<file path="src/rtl/ntt_pipe_ctrl_if.sv">
// Command, handshake and pipeline-control bundle between the polynomial
// loader/storer and the NTT pipeline sequencer.
interface ntt_pipe_ctrl_if #(
    parameter int unsigned AW = 7
);
    logic          start;
    logic          mode;
    logic          in_valid;
    logic          in_ready;
    logic          pipe_en;
    logic          pipe_mode;
    logic [AW-1:0] tw_addr;
    logic          out_valid;
    logic [6:0]    out_idx;
    logic          busy;
    logic          done;

    modport master (
        output start, mode, in_valid,
        input  in_ready, pipe_en, pipe_mode, tw_addr, out_valid, out_idx, busy, done
    );

    modport slave (
        input  start, mode, in_valid,
        output in_ready, pipe_en, pipe_mode, tw_addr, out_valid, out_idx, busy, done
    );
endinterface

</file>
<file path="src/rtl/ntt_pipe_ctrl.sv">
// Sequencer for one Kyber NTT/INTT pass over 128 coefficient pairs: drives the shared
// pipeline enable, mode and final-stage twiddle address, and marks valid output pairs.
module ntt_pipe_ctrl #(
    parameter int unsigned NPAIRS     = 128,
    parameter int unsigned FILL_LAT   = 104,
    parameter int unsigned INTT_EXTRA = 4,
    parameter int unsigned TW_BASE    = 64,
    parameter int unsigned TW_INTT    = 1,
    parameter int unsigned AW         = 7
) (
    input  logic           clk,
    input  logic           rst,
    ntt_pipe_ctrl_if.slave bus
);
    typedef enum logic [1:0] {S_IDLE, S_RUN, S_DRAIN, S_DONE} state_e;

    localparam logic [6:0]    LAST_IN   = 7'(NPAIRS - 1);
    localparam logic [7:0]    LAST_OUT  = 8'(NPAIRS - 1);
    localparam logic [7:0]    NPAIRS_C  = 8'(NPAIRS);
    localparam logic [8:0]    LAT_NTT   = 9'(FILL_LAT);
    localparam logic [8:0]    LAT_INTT  = 9'(FILL_LAT + INTT_EXTRA);
    localparam logic [AW-1:0] TW_BASE_C = AW'(TW_BASE);
    localparam logic [AW-1:0] TW_INTT_C = AW'(TW_INTT);
    localparam logic [AW-1:0] TW_LAST   = '1;

    state_e        state_q, state_d;
    logic [6:0]    in_cnt_q, in_cnt_d;
    logic [7:0]    out_cnt_q, out_cnt_d;
    logic [8:0]    en_cnt_q, en_cnt_d;
    logic          mode_q, mode_d;
    logic [AW-1:0] tw_q, tw_d;
    logic          pipe_en;
    logic          out_valid;
    logic [8:0]    lat;

    // NOTE: state registers use non-blocking assignments so every flop samples the
    // pre-edge values; blocking here would create order-dependent simulation races.
    always_ff @(posedge clk or posedge rst) begin
        if (rst) begin
            state_q   <= S_IDLE;
            in_cnt_q  <= '0;
            out_cnt_q <= '0;
            en_cnt_q  <= '0;
            mode_q    <= 1'b0;
            tw_q      <= TW_BASE_C;
        end else begin
            state_q   <= state_d;
            in_cnt_q  <= in_cnt_d;
            out_cnt_q <= out_cnt_d;
            en_cnt_q  <= en_cnt_d;
            mode_q    <= mode_d;
            tw_q      <= tw_d;
        end
    end

    always_comb begin
        // NOTE: every signal gets a default before the case so no path leaves one
        // unassigned, which would otherwise infer a latch.
        state_d   = state_q;
        in_cnt_d  = in_cnt_q;
        out_cnt_d = out_cnt_q;
        en_cnt_d  = en_cnt_q;
        mode_d    = mode_q;
        tw_d      = tw_q;

        lat       = mode_q ? LAT_INTT : LAT_NTT;
        pipe_en   = ((state_q == S_RUN) && bus.in_valid) || (state_q == S_DRAIN);
        out_valid = pipe_en && (en_cnt_q >= lat) && (out_cnt_q < NPAIRS_C);

        case (state_q)
            S_IDLE: begin
                if (bus.start) begin
                    mode_d    = bus.mode;
                    in_cnt_d  = '0;
                    out_cnt_d = '0;
                    en_cnt_d  = '0;
                    tw_d      = bus.mode ? TW_INTT_C : TW_BASE_C;
                    state_d   = S_RUN;
                end
            end
            S_RUN: begin
                if (bus.in_valid) begin
                    in_cnt_d = in_cnt_q + 7'd1;
                    if (in_cnt_q == LAST_IN) state_d = S_DRAIN;
                end
            end
            S_DRAIN: begin
                if (out_valid && (out_cnt_q == LAST_OUT)) state_d = S_DONE;
            end
            S_DONE:  state_d = S_IDLE;
            default: state_d = S_IDLE;
        endcase

        // The pipe is frozen when pipe_en is low, so every counter and the twiddle freeze with it.
        if (pipe_en) begin
            en_cnt_d = en_cnt_q + 9'd1;
            if (!mode_q && (en_cnt_q >= LAT_NTT))
                tw_d = (tw_q == TW_LAST) ? TW_BASE_C : tw_q + 1'b1;
            if (out_valid) out_cnt_d = out_cnt_q + 8'd1;
        end
    end

    assign bus.in_ready  = (state_q == S_RUN);
    assign bus.pipe_en   = pipe_en;
    assign bus.pipe_mode = mode_q;
    assign bus.tw_addr   = tw_q;
    assign bus.out_valid = out_valid;
    assign bus.out_idx   = out_cnt_q[6:0];
    assign bus.busy      = (state_q != S_IDLE);
    assign bus.done      = (state_q == S_DONE);
endmodule

</file>
<file path="src/flat_wrapper.sv">
// flat-port wrapper written by rule: the top's interface ports become plain ports
module ntt_pipe_ctrl_flat 
#(
    parameter int unsigned NPAIRS     = 128,
    parameter int unsigned FILL_LAT   = 104,
    parameter int unsigned INTT_EXTRA = 4,
    parameter int unsigned TW_BASE    = 64,
    parameter int unsigned TW_INTT    = 1,
    parameter int unsigned AW         = 7
)
  (clk, rst, bus_start, bus_mode, bus_in_valid, bus_in_ready, bus_pipe_en, bus_pipe_mode, bus_tw_addr, bus_out_valid, bus_out_idx, bus_busy, bus_done);
  ntt_pipe_ctrl_if #(.AW(AW)) bus_i ();
  input  logic clk;
  input  logic rst;
  input wire logic [$bits(bus_i.start)-1:0] bus_start;
  input wire logic [$bits(bus_i.mode)-1:0] bus_mode;
  input wire logic [$bits(bus_i.in_valid)-1:0] bus_in_valid;
  output wire logic [$bits(bus_i.in_ready)-1:0] bus_in_ready;
  output wire logic [$bits(bus_i.pipe_en)-1:0] bus_pipe_en;
  output wire logic [$bits(bus_i.pipe_mode)-1:0] bus_pipe_mode;
  output wire logic [$bits(bus_i.tw_addr)-1:0] bus_tw_addr;
  output wire logic [$bits(bus_i.out_valid)-1:0] bus_out_valid;
  output wire logic [$bits(bus_i.out_idx)-1:0] bus_out_idx;
  output wire logic [$bits(bus_i.busy)-1:0] bus_busy;
  output wire logic [$bits(bus_i.done)-1:0] bus_done;
  assign bus_i.start = bus_start;
  assign bus_i.mode = bus_mode;
  assign bus_i.in_valid = bus_in_valid;
  assign bus_in_ready = bus_i.in_ready;
  assign bus_pipe_en = bus_i.pipe_en;
  assign bus_pipe_mode = bus_i.pipe_mode;
  assign bus_tw_addr = bus_i.tw_addr;
  assign bus_out_valid = bus_i.out_valid;
  assign bus_out_idx = bus_i.out_idx;
  assign bus_busy = bus_i.busy;
  assign bus_done = bus_i.done;
  ntt_pipe_ctrl #(.NPAIRS(NPAIRS), .FILL_LAT(FILL_LAT), .INTT_EXTRA(INTT_EXTRA), .TW_BASE(TW_BASE), .TW_INTT(TW_INTT), .AW(AW)) u_core (.clk(clk), .rst(rst), .bus(bus_i));
endmodule
</file>
<file path="config.mk">
export PLATFORM = ihp-sg13g2
export DESIGN_NAME = ntt_pipe_ctrl_flat
export DESIGN_NICKNAME = d
export VERILOG_FILES = /design/src/rtl/ntt_pipe_ctrl_if.sv /design/src/rtl/ntt_pipe_ctrl.sv /design/src/flat_wrapper.sv
export SDC_FILE = /design/constraint.sdc
export NUM_CORES = 1
export LEC_CHECK = 0
export BUFFER_PORTS_ARGS = -buffer_cell sg13g2_buf_4
export CORE_MARGIN = 18
export CORE_UTILIZATION = 62
export CTS_CLUSTER_DIAMETER = 50
export DETAILED_ROUTE_END_ITERATION = 6
export MAX_ROUTING_LAYER = Metal4
export PLACE_DENSITY = 0.93
export SETUP_SLACK_MARGIN = 0.02
export SLEW_MARGIN = 20
export SYNTH_ARGS = -nofsm -noshare
export SYNTH_HDL_FRONTEND = slang
export SYNTH_SLANG_ARGS = --single-unit
export TNS_END_PERCENT = 5
</file>
<file path="constraint.sdc">
create_clock -name clk -period 1.98 [get_ports clk]
set_input_delay 0.099 -clock clk [delete_from_list [all_inputs] [get_ports clk]]
set_output_delay 0.099 -clock clk [all_outputs]
set_load 0.01 [all_outputs]
</file>
## Word level (Yosys, flattened, before mapping)

Index checks and enable logic that the tools add are counted.

| word-level totals | value |
|---|---|
| bits in registers | 34 |
| bits in read-only memories | 0 |
| input bits | 5 |
| word-level logic and storage cells | 61 |
| RAM bits | 0 |
| latch bits | 0 |
| output and inout bits | 20 |
| memories | 0 |

| operators by class | value |
|---|---|
| mux-type cells | 22 |
| div/mod/pow operators | 0 |
| reductions and logical operators | 16 |
| bitwise logic cells | 0 |
| magnitude comparators | 3 |
| equality and inequality tests | 10 |
| add/sub/neg operators | 4 |
| multipliers | 0 |
| shift operators | 0 |

Operators by type and width:

| kind | number |
|---|---|
| $mux W7 | 8 |
| $mux W8 | 4 |
| $mux W9 | 3 |
| $add A7 B1 Y7 const B | 2 |
| $eq A7 B7 Y1 const B | 2 |
| $pmux W7 S2 | 1 |
| $add A9 B1 Y9 const B | 1 |
| $ge A9 B7 Y1 const B | 1 |
| $ge A9 B9 Y1 | 1 |
| $add A8 B1 Y8 const B | 1 |
| $eq A8 B7 Y1 const B | 1 |
| $lt A8 B8 Y1 const B | 1 |
| $mux W2 | 4 |
| $pmux W2 S4 | 1 |
| $reduce_bool A2 Y1 | 4 |
| $ne A2 B2 Y1 const B | 3 |
| $logic_and A1 B1 Y1 | 5 |
| $eq A2 B2 Y1 const B | 2 |
| $reduce_and A2 Y1 | 2 |
| $reduce_and A4 Y1 | 1 |
| $mux W3 | 1 |
| $reduce_and A3 Y1 | 1 |
| $eq A2 B1 Y1 const B | 1 |
| $logic_not A2 Y1 | 1 |
| 3 further kinds | 3 |

## Logic depth before layout (Yosys ltp)

| logic depth | value |
|---|---|
| depth in word-level cells | 8 |
| gate-level depth with buffers | 7 |
| gate-level depth less buffers | 5 |

## Worst setup path after synthesis

No wires, ideal clock.

| path | value |
|---|---|
| path kind | register to register |
| start point | register u_core.state_q[0] |
| end point | register u_core.tw_q[2], in the netlist u_core.bus.tw_addr[2] |
| arrival time | 0.960 ns |
| period minus slack after synthesis | 1.078 ns |
| slack | 0.902 ns |
| cell stages (with the launch flop) | 8 |
| setup time | 0.118 ns |
| path through | dfrbpq_1 buf_8 nand3b_1 and2_2 inv_4 buf_8 nand4_1 mux2_1 |

| between the ends | value |
|---|---|
| word-level cells in the longest chain between the ends | 4 |
| elaborated cells between the ends (all ways) | 8 |
| those cells by class | eq/ne: 2; mux: 3; reduce/logical: 3 |

Ends and longest elaborated chain:

| item | RTL line | source |
|---|---|---|
| start, declared | ntt_pipe_ctrl.sv:26 | `state_e state_q, state_d;` |
| start signal, assigned | ntt_pipe_ctrl.sv:47 | `state_q <= state_d;` |
| $logic_not A2 Y1 or $eq A2 B1 Y1 (tied branches) | ntt_pipe_ctrl.sv:70, ntt_pipe_ctrl.sv:67 |  |
| $mux W7 or $logic_and A1 B1 Y1 (tied branches) | ntt_pipe_ctrl.sv:70, ntt_pipe_ctrl.sv:67 |  |
| $mux W7 or $logic_or A1 B1 Y1 (tied branches) | ntt_pipe_ctrl.sv:97, ntt_pipe_ctrl.sv:67 |  |
| $mux W7 (*) | ntt_pipe_ctrl.sv:95 | `if (pipe_en) begin` |
| via u_core.tw_d[2] | ntt_pipe_ctrl.sv:31 | `logic [AW-1:0] tw_q, tw_d;` |
| end signal, assigned | ntt_pipe_ctrl.sv:52 | `tw_q <= tw_d;` |
| end, declared | ntt_pipe_ctrl.sv:31 |  |

Mark *: on every way through the listed nets, which the timed path passes. The rest lies on a longest branch.
A chain may end at the register's enable or synchronous reset.

## Worst setup path after layout

| path | value |
|---|---|
| start point | register u_core.state_q[1] |
| end point | output port bus_out_valid |

| between the ends | value |
|---|---|
| word-level cells in the longest chain between the ends | 5 |
| elaborated cells between the ends (all ways) | 6 |
| those cells by class | eq/ne: 2; reduce/logical: 4 |

Ends and longest elaborated chain:

| item | RTL line | source |
|---|---|---|
| $eq A2 B1 Y1 | ntt_pipe_ctrl.sv:67 | `pipe_en = ((state_q == S_RUN) && bus.in_valid) \|\| (state_q == S_DRAIN);` |
| $logic_and A1 B1 Y1 | ntt_pipe_ctrl.sv:67 |  |
| $logic_or A1 B1 Y1 (*) | ntt_pipe_ctrl.sv:67 |  |
| $logic_and A1 B1 Y1 (*) (2 in series) | ntt_pipe_ctrl.sv:68 | `out_valid = pipe_en && (en_cnt_q >= lat) && (out_cnt_q < NPAIRS_C);` |
| end, declared | flat_wrapper.sv:22 | `output wire logic [$bits(bus_i.out_valid)-1:0] bus_out_valid;` |

Mark *: on every way between the ends. The rest lies on a longest branch, timed or not.

==> flow_summary_export.csv <==
group,metric,value,unit
sta,layout_min_cycle_time,1.48,ns
global_routing,overflow,0,
sta,min_period_over_period,74.8,%
clocking,clock_sinks,34,
status,status,"finished clean",
global_routing,antenna_found_initial,0,
yosys,syn_avg_cell_area,16.1,um^2
yosys,yosysWarnings,1,
global_routing,grt_pass1_wl,9600,um
sta,clock_skew,0.00460,ns
clocking,clock_latency,0.22,ns
floorplan,core-area,0.00534,mm^2
finish,layout_common_cells,"dfrbpq_1 (34), buf_4 (33), inv_1 (29)",
critical_path,critPathRequiredTime,1.88,ns
floorplan,ios,25,
finish,drive_gt1_share,15.5,%
critical_path,crit_type,"reg2out",
placed_design,place_inst,236,
sta,drv_fanout,0,
yosys,yosysSeqAreaShare,47.8,%
critical_path,crit_start,"u_core.state_q[1]",
critical_path,reg2reg_from,"u_core.state_q[1]",
sta,fmax,675,MHz
clocking,cts_tree,"built",
clocking,path_clk_slew,0.04,ns
finish,layout.cells.non_filler,251,
finish,fin_area,0.00390,mm^2
clocking,htree_levels,3,
global_routing,grt_pass1_vias,1604,
run,maxCapViolCount,0,
sta,hold_violations,0,
route,ant_nets,0,
sta,max_slew.worst_pin.slew,0.272,ns
critical_path,worst_r2r_endpoint,"u_core.bus.tw_addr[4]",
placed_design,dpl.hpwl,4460,um
finish,synthToLayoutAreaGrowth,12.0,%
route,drc,0,
critical_path,r2r_setup_slack,0.61,ns
critical_path,critPathArrivalTime,1.38,ns
power,leakage,113,nW
critical_path,worstPathMaxFanout,8,
sta,fin_setup_tns,0,ns
critical_path,cp-end-kind,"output pin",
floorplan,fp.dieH,111,um
finish,nNetsFinal,252,
floorplan,start_util,65.2,%
min_path,hold_path.class,"in2reg",
route,wire_per_inst,23.7,um
floorplan,die-area,0.0123,mm^2
route,vias,1649,
placed_design,place_congestion,0.604,
clocking,hold_buffers,0,
critical_path,crit_end,"bus_out_valid",
route,wl_metal3,2410,um
route,viasPerCell,6.57,
clocking,cts_made_buffers,9,
yosys,ys_types,30,
critical_path,start_kind,"flip-flop",
global_routing,grt_usage,9.87,%
critical_path,reg2reg_depth,6,
floorplan,core.rowCount,19,
floorplan,dieWidth,111,um
placed_design,io_buffer_count,24,
finish,nFillCells,241,
floorplan,nWellTaps,0,
sta,relSlewSlack,89.2,%
route,dr.first_iter.drc_count,105,
yosys,synth-seq-cells,34,
clocking,cts-root-buf,"buf_4",
finish,final_common_cell,"dfrbpq_1",
clocking,cts_resized,0,
sta,setup-violations-final,0,
route,firstDrtPassIters,4,
route,wirelength,5950,um
placed_design,dpl_cell_area,0.00374,mm^2
yosys,synth_ff_type,"dfrbpq_1",
clocking,clock_path_buffers,2,
yosys,netlist_instances,216,
power,finalPower,2.04,mW
finish,antenna_cells,0,
sta,report.final.slew_viol_count,0,
power,power_density,524,mW/mm^2
yosys,syn-num-nets,221,
sta,grt_setup_unrepaired,"no",
route,wl_metal4,257,um
yosys,netlist_area,0.00348,mm^2
power,ir_drop,3410,uV
clocking,cts_setup_buffers,0,
route,wl_metal2,3280,um
global_routing,grt_max_degree,9,
## layer usage
layer	vias to the layer above	part of all wire [%]	GRT usage, %
Metal1	834	-	-
Metal2	769	55	20.0
Metal3	46	41	9.36
Metal4	0	4.3	0.434
Metal5	-	0	-
## metrics by stage
| stage | hold slack, ns | utilization (%) | setup slack, ns |
|---|---|---|---|
| floorplan | 0.207 | - | 0.902 |
| global placement | 0.285 | 69.9 | 0.703 |
| detailed placement | 0.287 | 69.9 | 0.639 |
| CTS | 0.0813 | 73.0 | 0.517 |
| global route | 0.0844 | 73.0 | 0.380 |
| finish | 0.0841 | 73.0 | 0.499 |
## report_power, final
part,internal [mW],switching [mW]
Sequential,1.12,0.0888
Combinational,0.227,0.269
Clock,0.175,0.168
## cells by family (layout without fill, tap and decap cells)
family,count (synthesis),after routing,synth area share [%]
multiplexers,15,15,7.87
buffers and inverters,41,76,9.33
AO/OA/AOI/OAI,35,35,10.1
XOR/XNOR,5,5,2.08
AND/OR/NAND/NOR,86,86,22.8
flip-flops,34,34,47.8
## worst min path at each step
stage                                  start                    to  slack (ns)  cells after the start
final                               bus_mode  u_core.bus.pipe_mode        0.08                      3
after global routing                bus_mode  u_core.bus.pipe_mode        0.08                      3
after CTS                           bus_mode  u_core.bus.pipe_mode        0.08                      3
after detailed placement  u_core.en_cnt_q[6]    u_core.en_cnt_q[6]        0.29                      1
after global placement    u_core.en_cnt_q[6]    u_core.en_cnt_q[6]        0.28                      1
after floorplan                     bus_mode  u_core.bus.pipe_mode        0.21                      2
## cells in the mapped netlist, types with 5 or more instances
master,n,area [um^2]
a21o_1,6,76.2
o21ai_1,15,136
a21oi_1,9,81.6
nor2_1,24,174
and2_1,6,54.4
buf_1,11,79.8
nand2_1,9,65.3
dfrbpq_1,34,1670
nand4_1,14,152
mux2_1,14,254
nor4_1,5,54.4
nand3_1,12,109
inv_1,23,125
## registers in the layout, summed over array words and instances, names as in the netlist
signal	count
u_core.en_cnt_q	9
u_core.in_cnt_q	7
u_core.out_cnt_q	8
u_core.bus.pipe_mode	1
u_core.state_q	2
u_core.bus.tw_addr	7
## area by class of cell
type / count / area [um^2] / share of cell area, %
inverters: 24 / 136 / 3.49
multi-input cells: 141 / 1490 / 38.3
clock buffers: 9 / 131 / 3.35
repair buffers: 37 / 443 / 11.4
flip-flops and latches: 34 / 1670 / 42.7
clock inverters: 6 / 32.7 / 0.838
## worst max-delay path, stage by stage, from the launching register on
cell	delay, ns
dfrbpq_1	0.23
nand3b_1	0.25
and2_2	0.19
inv_4	0.05
buf_1	0.15
and3_1	0.17
buf_4	0.11
(Power assumes the default switching activity.)
